### src/rtl/router_pkg.sv
// Shared types and constants for the 1x3 router output scheduler.
package router_pkg;

  localparam int unsigned ID_W              = 8;
  localparam int unsigned LEN_W             = 8;
  localparam int unsigned CNT_W             = 8;
  localparam int unsigned NUM_PORTS         = 3;
  // Bytes to bits: len * 8.
  localparam int unsigned LEN_TO_BITS_SHIFT = 3;
  // Enough to hold 255 * 8 = 2040 payload bits.
  localparam int unsigned BIT_CNT_W         = LEN_W + LEN_TO_BITS_SHIFT;

  // Upper bounds of the destination id ranges owned by ports 1 and 2.
  localparam logic [ID_W-1:0] DEST_P1_MAX = 8'd85;
  localparam logic [ID_W-1:0] DEST_P2_MAX = 8'd170;

  typedef enum logic [2:0] {
    ST_IDLE,
    ST_CHECK,
    ST_SEND,
    ST_DROP,
    ST_GAP
  } state_t;

  typedef enum logic [1:0] {
    PORT_NONE = 2'd0,
    PORT_1    = 2'd1,
    PORT_2    = 2'd2,
    PORT_3    = 2'd3
  } port_t;

  typedef struct packed {
    logic [ID_W-1:0]  src;
    logic [ID_W-1:0]  dest;
    logic [LEN_W-1:0] len;
  } hdr_t;

  // Payload length in bytes converted to a bit count.
  function automatic logic [BIT_CNT_W-1:0] len_to_bits(input logic [LEN_W-1:0] len);
    return BIT_CNT_W'(len) << LEN_TO_BITS_SHIFT;
  endfunction

  // One-hot lane select for an output port; PORT_NONE selects nothing.
  function automatic logic [NUM_PORTS-1:0] port_onehot(input port_t port);
    logic [NUM_PORTS-1:0] oh;
    oh = '0;
    case (port)
      PORT_1:  oh = 3'b001;
      PORT_2:  oh = 3'b010;
      PORT_3:  oh = 3'b100;
      default: oh = '0;
    endcase
    return oh;
  endfunction

endpackage

### src/rtl/router_dest_decode.sv
// Combinational destination-to-port mapping and source trust check.
module router_dest_decode
  import router_pkg::*;
#(
  parameter logic [ID_W-1:0] TS1 = 8'd1,
  parameter logic [ID_W-1:0] TS2 = 8'd2,
  parameter logic [ID_W-1:0] TS3 = 8'd3
) (
  input  logic [ID_W-1:0] dest,
  input  logic [ID_W-1:0] src,
  output port_t           port,
  output logic            trusted
);

  // Range decode of dest id (0 has no port) and trusted-source match.
  always_comb begin
    port    = PORT_NONE;
    trusted = 1'b0;
    if (dest == '0) begin
      port = PORT_NONE;
    end else if (dest <= DEST_P1_MAX) begin
      port = PORT_1;
    end else if (dest <= DEST_P2_MAX) begin
      port = PORT_2;
    end else begin
      port = PORT_3;
    end
    trusted = (src == TS1) || (src == TS2) || (src == TS3);
  end

endmodule

### src/rtl/router_out_scheduler.sv
// Output-side scheduler of the 1x3 router: header check, port select, serial payload forwarding.
module router_out_scheduler
  import router_pkg::*;
#(
  parameter logic [ID_W-1:0] TS1 = 8'd1,
  parameter logic [ID_W-1:0] TS2 = 8'd2,
  parameter logic [ID_W-1:0] TS3 = 8'd3
) (
  input  logic              clk2,
  input  logic              rst,
  input  logic              hdr_valid,
  output logic              hdr_ready,
  input  logic [ID_W-1:0]   hdr_src,
  input  logic [ID_W-1:0]   hdr_dest,
  input  logic [LEN_W-1:0]  hdr_len,
  input  logic              bit_valid,
  input  logic              bit_in,
  output logic              bit_ready,
  input  logic              stop_packet_send,
  output logic              packet_out1,
  output logic              packet_out2,
  output logic              packet_out3,
  output logic              packet_valid_o1,
  output logic              packet_valid_o2,
  output logic              packet_valid_o3,
  output logic [CNT_W-1:0]  fwd_cnt,
  output logic [CNT_W-1:0]  drop_cnt
);

  state_t                 state;
  hdr_t                   hdr_q;
  port_t                  port_q;
  logic [BIT_CNT_W-1:0]   bit_cnt;
  logic [NUM_PORTS-1:0]   out_q;
  logic [NUM_PORTS-1:0]   vld_q;

  port_t                  dec_port;
  logic                   dec_trusted;
  logic [NUM_PORTS-1:0]   sel_oh;
  logic                   bit_hs;
  logic                   last_bit;

  router_dest_decode #(
    .TS1 (TS1),
    .TS2 (TS2),
    .TS3 (TS3)
  ) u_dest_decode (
    .dest    (hdr_q.dest),
    .src     (hdr_q.src),
    .port    (dec_port),
    .trusted (dec_trusted)
  );

  // Handshake decode from current state; DROP drains regardless of backpressure.
  assign hdr_ready = (state == ST_IDLE);
  assign bit_ready = ((state == ST_SEND) && !stop_packet_send) || (state == ST_DROP);
  assign bit_hs    = bit_valid && bit_ready;
  assign sel_oh    = port_onehot(port_q);
  // Exit on the final handshake so the counter never wraps below zero.
  assign last_bit  = (bit_cnt == BIT_CNT_W'(1));

  assign packet_out1     = out_q[0];
  assign packet_out2     = out_q[1];
  assign packet_out3     = out_q[2];
  assign packet_valid_o1 = vld_q[0];
  assign packet_valid_o2 = vld_q[1];
  assign packet_valid_o3 = vld_q[2];

  // Packet FSM with registered port data/valid and forward/drop counters.
  always_ff @(posedge clk2 or posedge rst) begin
    if (rst) begin
      state    <= ST_IDLE;
      hdr_q    <= '0;
      port_q   <= PORT_NONE;
      bit_cnt  <= '0;
      out_q    <= '0;
      vld_q    <= '0;
      fwd_cnt  <= '0;
      drop_cnt <= '0;
    end else begin
      // Valids are single-cycle pulses; only a SEND handshake raises one.
      vld_q <= '0;
      case (state)
        ST_IDLE: begin
          if (hdr_valid) begin
            hdr_q <= '{src: hdr_src, dest: hdr_dest, len: hdr_len};
            state <= ST_CHECK;
          end
        end
        ST_CHECK: begin
          port_q  <= dec_port;
          bit_cnt <= len_to_bits(hdr_q.len);
          if (hdr_q.len == '0) begin
            drop_cnt <= drop_cnt + CNT_W'(1);
            state    <= ST_IDLE;
          end else if ((hdr_q.dest == '0) || !dec_trusted) begin
            state <= ST_DROP;
          end else begin
            state <= ST_SEND;
          end
        end
        ST_SEND: begin
          if (bit_hs) begin
            // Only the selected lane takes the bit; others hold their last value.
            out_q   <= (out_q & ~sel_oh) | (sel_oh & {NUM_PORTS{bit_in}});
            vld_q   <= sel_oh;
            bit_cnt <= bit_cnt - BIT_CNT_W'(1);
            if (last_bit) begin
              fwd_cnt <= fwd_cnt + CNT_W'(1);
              state   <= ST_GAP;
            end
          end
        end
        ST_DROP: begin
          if (bit_hs) begin
            bit_cnt <= bit_cnt - BIT_CNT_W'(1);
            if (last_bit) begin
              drop_cnt <= drop_cnt + CNT_W'(1);
              state    <= ST_IDLE;
            end
          end
        end
        ST_GAP: begin
          state <= ST_IDLE;
        end
        default: begin
          state <= ST_IDLE;
        end
      endcase
    end
  end

endmodule
### config.mk
export PLATFORM = asap7
export DESIGN_NAME = router_out_scheduler
export DESIGN_NICKNAME = d
export VERILOG_FILES = /design/src/rtl/router_pkg.sv /design/src/rtl/router_dest_decode.sv /design/src/rtl/router_out_scheduler.sv
export SDC_FILE = /design/constraint.sdc
export NUM_CORES = 1
export LEC_CHECK = 0
export ABC_AREA = 1
export BUFFER_PORTS_ARGS = -buffer_cell BUFx2_ASAP7_75t_R
export CAP_MARGIN = 10
export CORE_ASPECT_RATIO = 1.1
export CORE_MARGIN = 1.2
export CORE_UTILIZATION = 54
export CORNER = BC
export CTS_BUF_LIST = BUFx4_ASAP7_75t_R BUFx8_ASAP7_75t_R
export DETAILED_ROUTE_END_ITERATION = 7
export HOLD_SLACK_MARGIN = 6.0
export PLACE_DENSITY = 0.91
export SLEW_MARGIN = 10
export SYNTH_ARGS = -nofsm -noshare
export SYNTH_HDL_FRONTEND = slang
export SYNTH_SLANG_ARGS = --single-unit
### constraint.sdc
# times in ps, capacitances in fF
create_clock -name clk2 -period 180 [get_ports clk2]
set_clock_uncertainty 10 [all_clocks]
set_input_delay 36 -clock clk2 [delete_from_list [all_inputs] [get_ports clk2]]
set_output_delay 36 -clock clk2 [all_outputs]
set_load 10 [all_outputs]
==> results of run 1 <==
-- placed cells by master (no fill, tap or decap), types with 2 or more instances in the layout --
cell type and n:
BUFx3 87, BUFx2 85, DFFASRHQNx1 62, TIEHIx1 62, NAND2x1 53, BUFx6f 28
INVx1 26, NAND2x2 25, NOR2x1 25, OA21x2 24, AO21x1 23, OAI21x1 21
INVx2 19, XOR2x2 15, NAND3x1 13, AND3x1 11, BUFx4f 11, BUFx4 10
AND2x2 9, NOR2x2 8, AOI21x1 6, INVx3 5, AOI22x1 3, BUFx12f 3
AND3x4 2, NOR3x1 2, AND4x1 2, OAI22x1 2, OA22x2 2, INVx4 2
BUFx8 2
-- worst reg2reg max path, stage delays in order, from the launching register on --
cell and delay [ps]:
DFFASRHQNx1 50, INVx3 10, NAND2x2 14, NOR2x2 10, BUFx3 15, NAND2x2 12
NOR2x2 12, NAND2x2 16, BUFx6f 17, XOR2x2 25
-- registers in the layout, summed over array words and instances, names as in the netlist --
signal    count
bit_cnt      11
port_q        2
out_q         3
drop_cnt      8
state         3
vld_q         3
fwd_cnt       8
hdr_q        24
-- power groups by stage --
stage	Combinational (mW)	Sequential [mW]	Clock (mW)
after CTS	1.52	0.838	0.382
after global placement	1.34	0.851	0
after floorplan	1.01	0.877	0
after detailed placement	1.36	0.858	0
final	1.68	0.864	0.391
after global routing	1.73	0.870	0.402
-- how the worst max path moves through the flow --
stage,from,endpoint,slack (ps),depth (start not counted)
finish,state[1],bit_ready,-28,5
global route,state[1],bit_ready,-33,5
detailed placement,state[0],out_q[2],-15,8
CTS,state[0],hdr_ready,-22,3
floorplan,state[1],fwd_cnt[2],-36,9
global placement,state[0],fwd_cnt[6],-11,8
-- final cells by class --
class / instances / area share, %
multi-input cells: 251 / 34.9
clock inverters: 3 / 0.288
inverters: 50 / 3.30
repair buffers: 214 / 24.7
tie cells: 62 / 3.35
well taps: 76 / 2.74
flip-flops and latches: 62 / 29.1
clock buffers: 12 / 1.69
-- cell families (layout without fill, tap and decap cells) --
logic type	count (synthesis)	count (layout)	share of synthesized area [%]
xor gates and xnor gates	16	16	4.81
DFF	62	62	44.1
and+or+nand+nor	154	154	28.6
other	1	62	0.0820
buffers and inverters	60	279	6.23
AOI/OAI and AO/OA	81	81	16.2
-- what timing repair did --
item,4_1_cts,5_1_grt
setup endpoints to repair,50,67
hold endpoints to repair,39,0
resized for setup,77,49
setup buffers,32,13
hold buffers,48,0
cloned,2,4
pin swaps,12,11
-- routing by layer --
metal  part of all wire [%]  GRT usage (%)
M5                      3.8           3.03
M4                       13           3.13
M2                       27           22.4
M6                     0.12              0
M7                        0              0
M3                       56           28.8
==> summary.md, run 1 <==
| Metric | Value |
|---|---|
| # rows | 38 |
| Worst r2r src | state[1] |
| Power Internal | 1.71 mW |
| WL M4 | 219 µm |
| Top post-synthesis cells by count | NAND2x1 (72), DFFASRHQNx1 (62), INVx1 (46), NOR2x1 (30), OA21x2 (24) |
| Crit path max-delay cell type | DFFASRHQNx1 |
| Syn_area_per_cell | 0.143 µm² |
| Final Critical Period | 208 ps |
| Slew @ Worst Pin | 54.9 ps |
| Sequential-to-total area share from yosys stat | 44.1% |
| Clock share of power | 13.3% |
| CTS tree | built |
| Failing checks | setup timing |
| CTS max path bufs | 2 |
| Netlist Area Pre-Place | 53.3 µm² |
| CP Buf/Inv Count | 3 |
| Placed cell areas | 67.1 µm² |
| Pin count of the biggest net entering global routing | 21 |
| Area of the multi-input gates | 28.2 µm² |
| Critical path arrival | 162 ps |
| Fill cells | 300 |
| Hold WS | 11.7 ps |
| Routability cong. | 0.580 |
| Vias/cell | 6.63 |
| Max-slew violations | 0 |
| RSZ-0062 raised after global routing | true |
| Fraction of power spent switching nets | 41.6% |
| Post-Synthesis Cells | 374 |
| Layout Cells excl Fill | 730 |
| Syn-to-layout area delta | 51.7% |
| Top FF cell, synth | DFFASRHQNx1 |
| Final setup vio count | 64 |
| Worst setup EP type | primary output |
| Switch Pwr | 1.22 mW |
| First-pass GRT wire length | 2270 µm |
| Layout cell share with drive strength beyond 1 | 52.4% |
| Power share of the combinational group | 57.3% |
| Crit path max-delay family | flip-flops |
| Worst slack, placed | -14.7 ps |
| Routed Antenna Nets | 0 |
| Max Fclk | 4.80 GHz |
| Drt drc | 0 |
| Max-Cap Viols | 0 |
| Pleak | 56.8 nW |
| Min-delay worst type | input pin to async pin |
| Status | finished, violations left |
| Wire per inst | 2.28 µm |
| DRT M2 WL | 445 µm |
| PortBufs | 53 |
| Yosys top cell area share | 44.1% |
| Req. time, crit path | 134 ps |
| DR vias | 4841 |
| Sequential group share of total power | 29.4% |
| Layout Nets | 680 |
| Sequential cell area | 23.5 µm² |
| Root Driver | BUFx4 |
| Worst R2R End | fwd_cnt[0] |
| Starting Density | 55.3% |
| Worst path max stage delay | 50 ps |
| Crit-path max FO | 2 |
| Gr ovfl total | 0 |
| Die area | 152 µm² |
| Final Hold Vio Count | 0 |
| Leading area contributor after synthesis | DFFASRHQNx1 |
| VDD IR max | 12.8 mV |
| I/O Pins | 54 |
| DR WL M3 | 935 µm |
| Tcrit/Tclk final | 116% |
| Die width | 11.9 µm |
| Worst skew pair latency | 47 ps |
| Post-layout util | 83.9% |
| Cell area after layout | 80.9 µm² |
| Final worst setup slack | -28.3 ps |
| Placed cells | 617 |
| CTS sink cnt | 62 |
| Clk pin slew, worst setup/hold paths | 17 ps |
| All-Layer GR Usage | 12.0% |
| Wirelength, routed | 1670 µm |
| Top-count cell post-synth | NAND2x1 |
| Dpl hpwl | 810 µm |
| Placeable Area | 96.4 µm² |
| Overall Power | 2.94 mW |
| Diode count | 0 |
| PwrDens | 36300 nW/µm² |
| Largest cells by area after synthesis | DFFASRHQNx1 (44%), NAND2x1 (12%), NOR2x1 (4.9%) |
| Setup TNS | -1110 ps |
| Vias in the first global route | 4486 |
| Worst reg2reg path depth | 9 |
| Drt initial violations | 90 |
| Asr flop ratio synth | 100% |
| FF+latch count, synth | 62 |
| Reg2Reg Setup Slack | -25 ps |
| Relative slew slack | 82.9% |
| First drt pass iteration count | 4 |
| Post-synthesis cell type count | 30 |
| YS warnings | 1 |
| Crit path kind | flop to primary output |
| CTS H-tree lvls | 3 |
| Die Y | 12.8 µm |
| CP Launch Type | flop |
| Cts bufs inserted | 9 |
| CP cell instances | INVx3 -> NAND2x2 -> NOR2x2 -> BUFx3 -> BUFx6f |
Power figures use the tool's default switching activity.
==> inputs of run 2 (changes only) <==
REMOVE_ABC_BUFFERS = 1   (was not set)
==> summary.md, run 2 (synthesis gave the netlist of run 1 again) <==
| Metric | Value |
|---|---|
| PwrDens | 36800 nW/µm² (+1.3%) |
| CTS H-tree lvls | 3 (unchanged) |
| Worst slack, placed | -15.5 ps (-0.796 ps) |
| DR WL M3 | 875 µm (-6.4%) |
| Placed cells | 612 (-0.81%) |
| CP Launch Type | flop |
| Vias in the first global route | 4409 (-1.7%) |
| Placed cell areas | 66.5 µm² (-0.98%) |
| Pin count of the biggest net entering global routing | 27 (+29%) |
| Die Y | 12.8 µm (unchanged) |
| CTS max path bufs | 2 (unchanged) |
| Min-delay worst type | input pin to flop |
| Drt initial violations | 170 (+89%) |
| Switch Pwr | 1.23 mW (+0.54%) |
| Die width | 11.9 µm (unchanged) |
| All-Layer GR Usage | 11.3% (-0.66 points) |
| RSZ-0062 raised after global routing | true |
| Root Driver | BUFx4 |
| Gr ovfl total | 0 (unchanged) |
| Crit path kind | flop to primary output |
| Critical path arrival | 167 ps (+5 ps) |
| Commonest cells after routing, fill and taps aside | BUFx3 (87), BUFx2 (84), DFFASRHQNx1 (62), TIEHIx1 (62), NAND2x1 (48) |
| Starting Density | 55.3% (unchanged) |
| Power Internal | 1.71 mW (about the same) |
| Die area | 152 µm² (unchanged) |
| Final setup vio count | 62 (-3.1%) |
| Req. time, crit path | 134 ps (about the same) |
| CP cell instances | AND3x1 -> BUFx3 -> BUFx6f |
| Setup TNS | -1049 ps (+60.7 ps) |
| DR vias | 4766 (-1.5%) |
| Layout cell share with drive strength beyond 1 | 52.5% (about the same) |
| Worst skew pair latency | 47 ps (about the same) |
| Relative slew slack | 82.8% (about the same) |
| I/O Pins | 54 (unchanged) |
| Worst path max stage delay | 56 ps (+6 ps) |
| Wirelength, routed | 1590 µm (-4.7%) |
| # rows | 38 (unchanged) |
| Crit-path max FO | 4 (+2) |
| Commonest non-fill, non-tap cell in the layout | BUFx3 |
| Crit path max-delay cell type | DFFASRHQNx1 |
| Failing checks | setup timing |
| Top Registers | hdr_q: 24 flops, bit_cnt: 11 flops |
| Tcrit/Tclk final | 118% (+2.7 points) |
| Layout Cells excl Fill | 726 (-0.55%) |
| Max Fclk | 4.69 GHz (-2.3%) |
| Wire per inst | 2.19 µm (-4.2%) |
| Diode count | 0 (unchanged) |
| Syn-to-layout area delta | 50.1% |
| Final Critical Period | 213 ps (+4.84 ps) |
| Max-slew violations | 0 (unchanged) |
| Vias/cell | 6.56 (-1.0%) |
| CTS sink cnt | 62 (unchanged) |
| Routed Antenna Nets | 0 (unchanged) |
| Dpl hpwl | 787 µm (-2.9%) |
| Pleak | 55.1 nW (-3.1%) |
| DRT M2 WL | 458 µm (+2.9%) |
| Clk pin slew, worst setup/hold paths | 18 ps (+2 ps) |
| Slew @ Worst Pin | 54.9 ps (+0.0433 ps) |
| Fill cells | 270 (-10%) |
| Fraction of power spent switching nets | 41.8% (+0.12 points) |
| Clock share of power | 14.2% (+0.9 points) |
| Power share of the combinational group | 56.3% (-1.0 points) |
| Status | finished, violations left |
| First drt pass iteration count | 6 (+2) |
| Cts bufs inserted | 9 (unchanged) |
| Max reg flops | 24 (unchanged) |
| Top Layer Used | M5 |
| Cell area after layout | 80.0 µm² (-1.0%) |
| First-pass GRT wire length | 2170 µm (-4.2%) |
| Final worst setup slack | -33.1 ps (-4.84 ps) |
| Layout Nets | 675 (-0.74%) |
| WL M4 | 201 µm (-8.2%) |
| VDD IR max | 13.4 mV (+4.7%) |
| Sequential group share of total power | 29.5% (about the same) |
| Placeable Area | 96.4 µm² (unchanged) |
| Biggest register | hdr_q |
| Drt drc | 0 (unchanged) |
| PortBufs | 53 (unchanged) |
| Final Hold Vio Count | 0 (unchanged) |
| Worst setup EP type | primary output |
| Routability cong. | 0.563 (-3.0%) |
| Max-Cap Viols | 0 (unchanged) |
| CTS tree | built |
==> run 2: changes by cell type in the layout (fill, tap and decap cells not counted), moves of 2 or more <==
cell,before,now
NAND2x2,25,30
BUFx6f,28,24
NAND2x1,53,48
NOR2x2,8,6
BUFx12f,3,1
NOR2x1,25,27
==> run 2: repair_timing <==
item,4_1_cts,5_1_grt
setup buffers,27,18
gates resized for setup,64,56
endpoints found under the setup margin,45,76
pin swaps,18,17
endpoints found under the hold margin,40,1
hold buffers,47,1
gates cloned,3,4
==> run 2: final cells by class <==
class	count	area, µm²	area share, %
clock buffer	13	1.55	1.93
tie	62	2.71	3.39
tap	76	2.22	2.77
sequential	62	23.5	29.4
multi-input combinational	251	28.3	35.4
timing repair inverter	1	0.0583	0.0729
clock inverter	3	0.204	0.255
timing repair buffer	208	18.9	23.6
inverter	50	2.61	3.26
==> run 2: metal layers <==
layer / global-route usage [%] / vias to the layer above
M1: - / 1665
M2: 21.8 / 2523
M3: 26.7 / 515
M4: 3.16 / 63
M5: 2.87 / 0
M6: 0 / 0
M7: 0 / -
==> run 2: power groups by stage <==
stage	Clock, mW	Sequential (mW)	Combinational (mW)
after floorplan	0	0.883	0.977
after global placement	0	0.847	1.32
after detailed placement	0	0.852	1.34
after CTS	0.404	0.832	1.51
after global routing	0.430	0.873	1.70
final	0.417	0.868	1.66
==> run 2: path summary, 6_finish.rpt <==
| check | cells past startpoint | to | slack [ps] | startpoint |
|---|---|---|---|---|
| setup / recovery | 3 | hdr_ready | -33 | state[1] |
| hold / removal | 3 | hdr_q[4] | 12 | hdr_valid |
| setup reg to reg | 9 | bit_cnt[4] | -29 | state[1] |
| hold reg to reg | 2 | out_q[1] | 40 | out_q[1] |
| max in group asynchronous | 5 | vld_q[0] | 96 | rst |
| min in group asynchronous | 4 | hdr_q[20] | 13 | rst |
==> run 2: through the flow <==
stage	hold WS [ps]	total power, mW	util, %
3_3_place_gp	36.2	2.16	69.0
5_1_grt	11.1	3.01	83.0
3_5_place_dp	36.5	2.19	69.0
6_report	11.8	2.94	83.0
4_1_cts	6.03	2.74	78.9
2_1_floorplan	27.5	1.86	-
==> run 2: critical path, delay by kind of cell (launching register included) <==
kind / cells / cell delay, ps
buffers and inverters: 2 / 33
and+or+nand+nor: 1 / 28
DFF: 1 / 56
==> inputs of run 3 (changes only) <==
CAP_MARGIN = 20   (was 10)
CORE_UTILIZATION = 53   (was 54)
PLACE_DENSITY = 0.89   (was 0.91)
SKIP_CTS_REPAIR_TIMING = 1   (was not set)
==> summary.md, run 3 (synthesis gave the netlist of run 1 again) <==
| Metric | Value |
|---|---|
| Routed Antenna Nets | 0 (unchanged) |
| CTS H-tree lvls | 3 (unchanged) |
| RSZ-0062 raised after global routing | true |
| Fraction of power spent switching nets | 42.1% (+0.30 points) |
| Slew @ Worst Pin | 64.9 ps (+10.0 ps) |
| Biggest register | hdr_q |
| Worst setup EP type | flop |
| Wire per inst | 2.14 µm (-2.0%) |
| Die Y | 12.9 µm (+0.76%) |
| CTS max path bufs | 2 (unchanged) |
| VDD IR max | 12.6 mV (-5.6%) |
| Vias/cell | 6.55 (-0.22%) |
| CP Buf/Inv Count | 4 (+2) |
| Switch Pwr | 1.22 mW (-1.0%) |
| Placed cell areas | 66.6 µm² (+0.18%) |
| PortBufs | 53 (unchanged) |
| Pin count of the biggest net entering global routing | 24 (-11%) |
| Final worst setup slack | -32.4 ps (+0.725 ps) |
| Crit path max-delay cell type | DFFASRHQNx1 |
| Pleak | 55.9 nW (+1.5%) |
| Layout Nets | 677 (+0.30%) |
| CTS tree | built |
| PwrDens | 36000 nW/µm² (-2.1%) |
| Req. time, crit path | 203 ps (+69 ps) |
| Final Hold Vio Count | 0 (unchanged) |
| Power Internal | 1.68 mW (-2.2%) |
| Gr ovfl total | 0 (unchanged) |
| Crit-path max FO | 4 (unchanged) |
| Drt drc | 0 (unchanged) |
| CP cell instances | BUFx3 -> INVx3 -> NAND2x2 -> NOR2x2 -> BUFx3 -> NAND2x2 -> NOR2x2 -> NAND2x2 -> BUFx3 -> XOR2x2 |
| I/O Pins | 54 (unchanged) |
| Placeable Area | 97.5 µm² (+1.1%) |
| Min-delay worst type | input pin to flop |
| Root Driver | BUFx4 |
| Placed cells | 612 (unchanged) |
| Worst skew pair latency | 48 ps (about the same) |
| Wirelength, routed | 1560 µm (-1.9%) |
| Routability cong. | 0.576 (+2.3%) |
| Crit path kind | flop to flop |
| Layout Cells excl Fill | 727 (+0.14%) |
| Worst slack, placed | -15.0 ps (+0.547 ps) |
| First drt pass iteration count | 4 (-2) |
| Post-layout util | 82.4% (-0.61 points) |
| Tcrit/Tclk final | 118% (-0.40 points) |
| DR vias | 4762 (-0.084%) |
| Drt initial violations | 83 (-51%) |
| Commonest non-fill, non-tap cell in the layout | BUFx3 |
| Die width | 12.0 µm (+0.75%) |
| CTS sink cnt | 62 (unchanged) |
| Max Fclk | 4.71 GHz (+0.34%) |
| Overall Power | 2.89 mW (-1.7%) |
| Dpl hpwl | 774 µm (-1.7%) |
| Commonest cells after routing, fill and taps aside | BUFx3 (87), BUFx2 (86), DFFASRHQNx1 (62), TIEHIx1 (62), NAND2x1 (47) |
| Starting Density | 54.7% (-0.63 points) |
| All-Layer GR Usage | 8.06% (-3.3 points) |
| Vias in the first global route | 3763 (-15%) |
| Top Registers | hdr_q: 24 flops, bit_cnt: 11 flops |
| CP Launch Type | flop |
| Hold WS | 12.4 ps (+0.537 ps) |
| Setup TNS | -1035 ps (+14.5 ps) |
| Fill cells | 276 (+2.2%) |
| Worst path max stage delay | 46 ps (-10 ps) |
| Clock share of power | 12.6% (-1.6 points) |
| # rows | 38 (unchanged) |
| Final Critical Period | 212 ps (-0.725 ps) |
| Relative slew slack | 79.7% (-3.1 points) |
| Max reg flops | 24 (unchanged) |
| Final setup vio count | 66 (+6.5%) |
| Cts bufs inserted | 9 (unchanged) |
| Power share of the combinational group | 56.9% (+0.6 points) |
| Die area | 155 µm² (+1.5%) |
| Max-Cap Viols | 0 (unchanged) |
| Syn-to-layout area delta | 50.7% |
| Max-slew violations | 0 (unchanged) |
| Failing checks | setup timing |
| Cell area after layout | 80.4 µm² (+0.40%) |
| Critical path arrival | 236 ps (+69 ps) |
| Sequential group share of total power | 30.4% (+0.9 points) |
| Diode count | 0 (unchanged) |
| First-pass GRT wire length | 1610 µm (-26%) |
| Status | finished, violations left |
| Clk pin slew, worst setup/hold paths | 17 ps (about the same) |
| Crit path max-delay family | simple AND/OR/NAND/NOR gates |
| Layout cell share with drive strength beyond 1 | 52.4% (-0.081 points) |
[run 3: layer usage]
metal / global-route usage [%] / vias to the layer above / routed length (µm)
M7: 0 / - / 0
M6: 0 / 0 / 0
M5: 2.89 / 0 / 48
M4: 3.26 / 57 / 206
M3: 17.6 / 457 / 848
M2: 15.5 / 2580 / 455
M1: - / 1668 / -
[run 3: final cells by class]
cell class | instances | area [µm²] | area share [%]
inverter | 50 | 2.57 | 3.19
sequential | 62 | 23.5 | 29.2
multi-input combinational | 251 | 28.4 | 35.4
tie | 62 | 2.71 | 3.37
tap | 76 | 2.22 | 2.76
timing repair buffer | 211 | 19.5 | 24.2
clock buffer | 11 | 1.20 | 1.49
clock inverter | 4 | 0.277 | 0.345
[run 3: worst min-delay path, stage by stage]
cell and delay, ps:
BUFx2 10, BUFx2 12, AND3x1 11, AO21x1 13
[run 3: path summary, 6_finish.rpt]
kind	startpoint	depth (start not counted)	end	slack, ps
min	hdr_dest[5]	4	hdr_q[13]	12
min reg2reg	out_q[1]	2	out_q[1]	37
max reg2reg	state[1]	10	fwd_cnt[0]	-32
min in group asynchronous	rst	4	hdr_q[23]	14
max	state[1]	10	fwd_cnt[0]	-32
max in group asynchronous	rst	5	bit_cnt[10]	91
[run 3: power by group through the flow]
stage          logic [mW]  clock network [mW]  registers [mW]
2_1_floorplan       0.977                   0           0.883
3_3_place_gp         1.31                   0           0.850
3_5_place_dp         1.33                   0           0.857
4_1_cts              1.34               0.356           0.845
5_1_grt              1.69               0.376           0.886
6_report             1.65               0.366           0.881
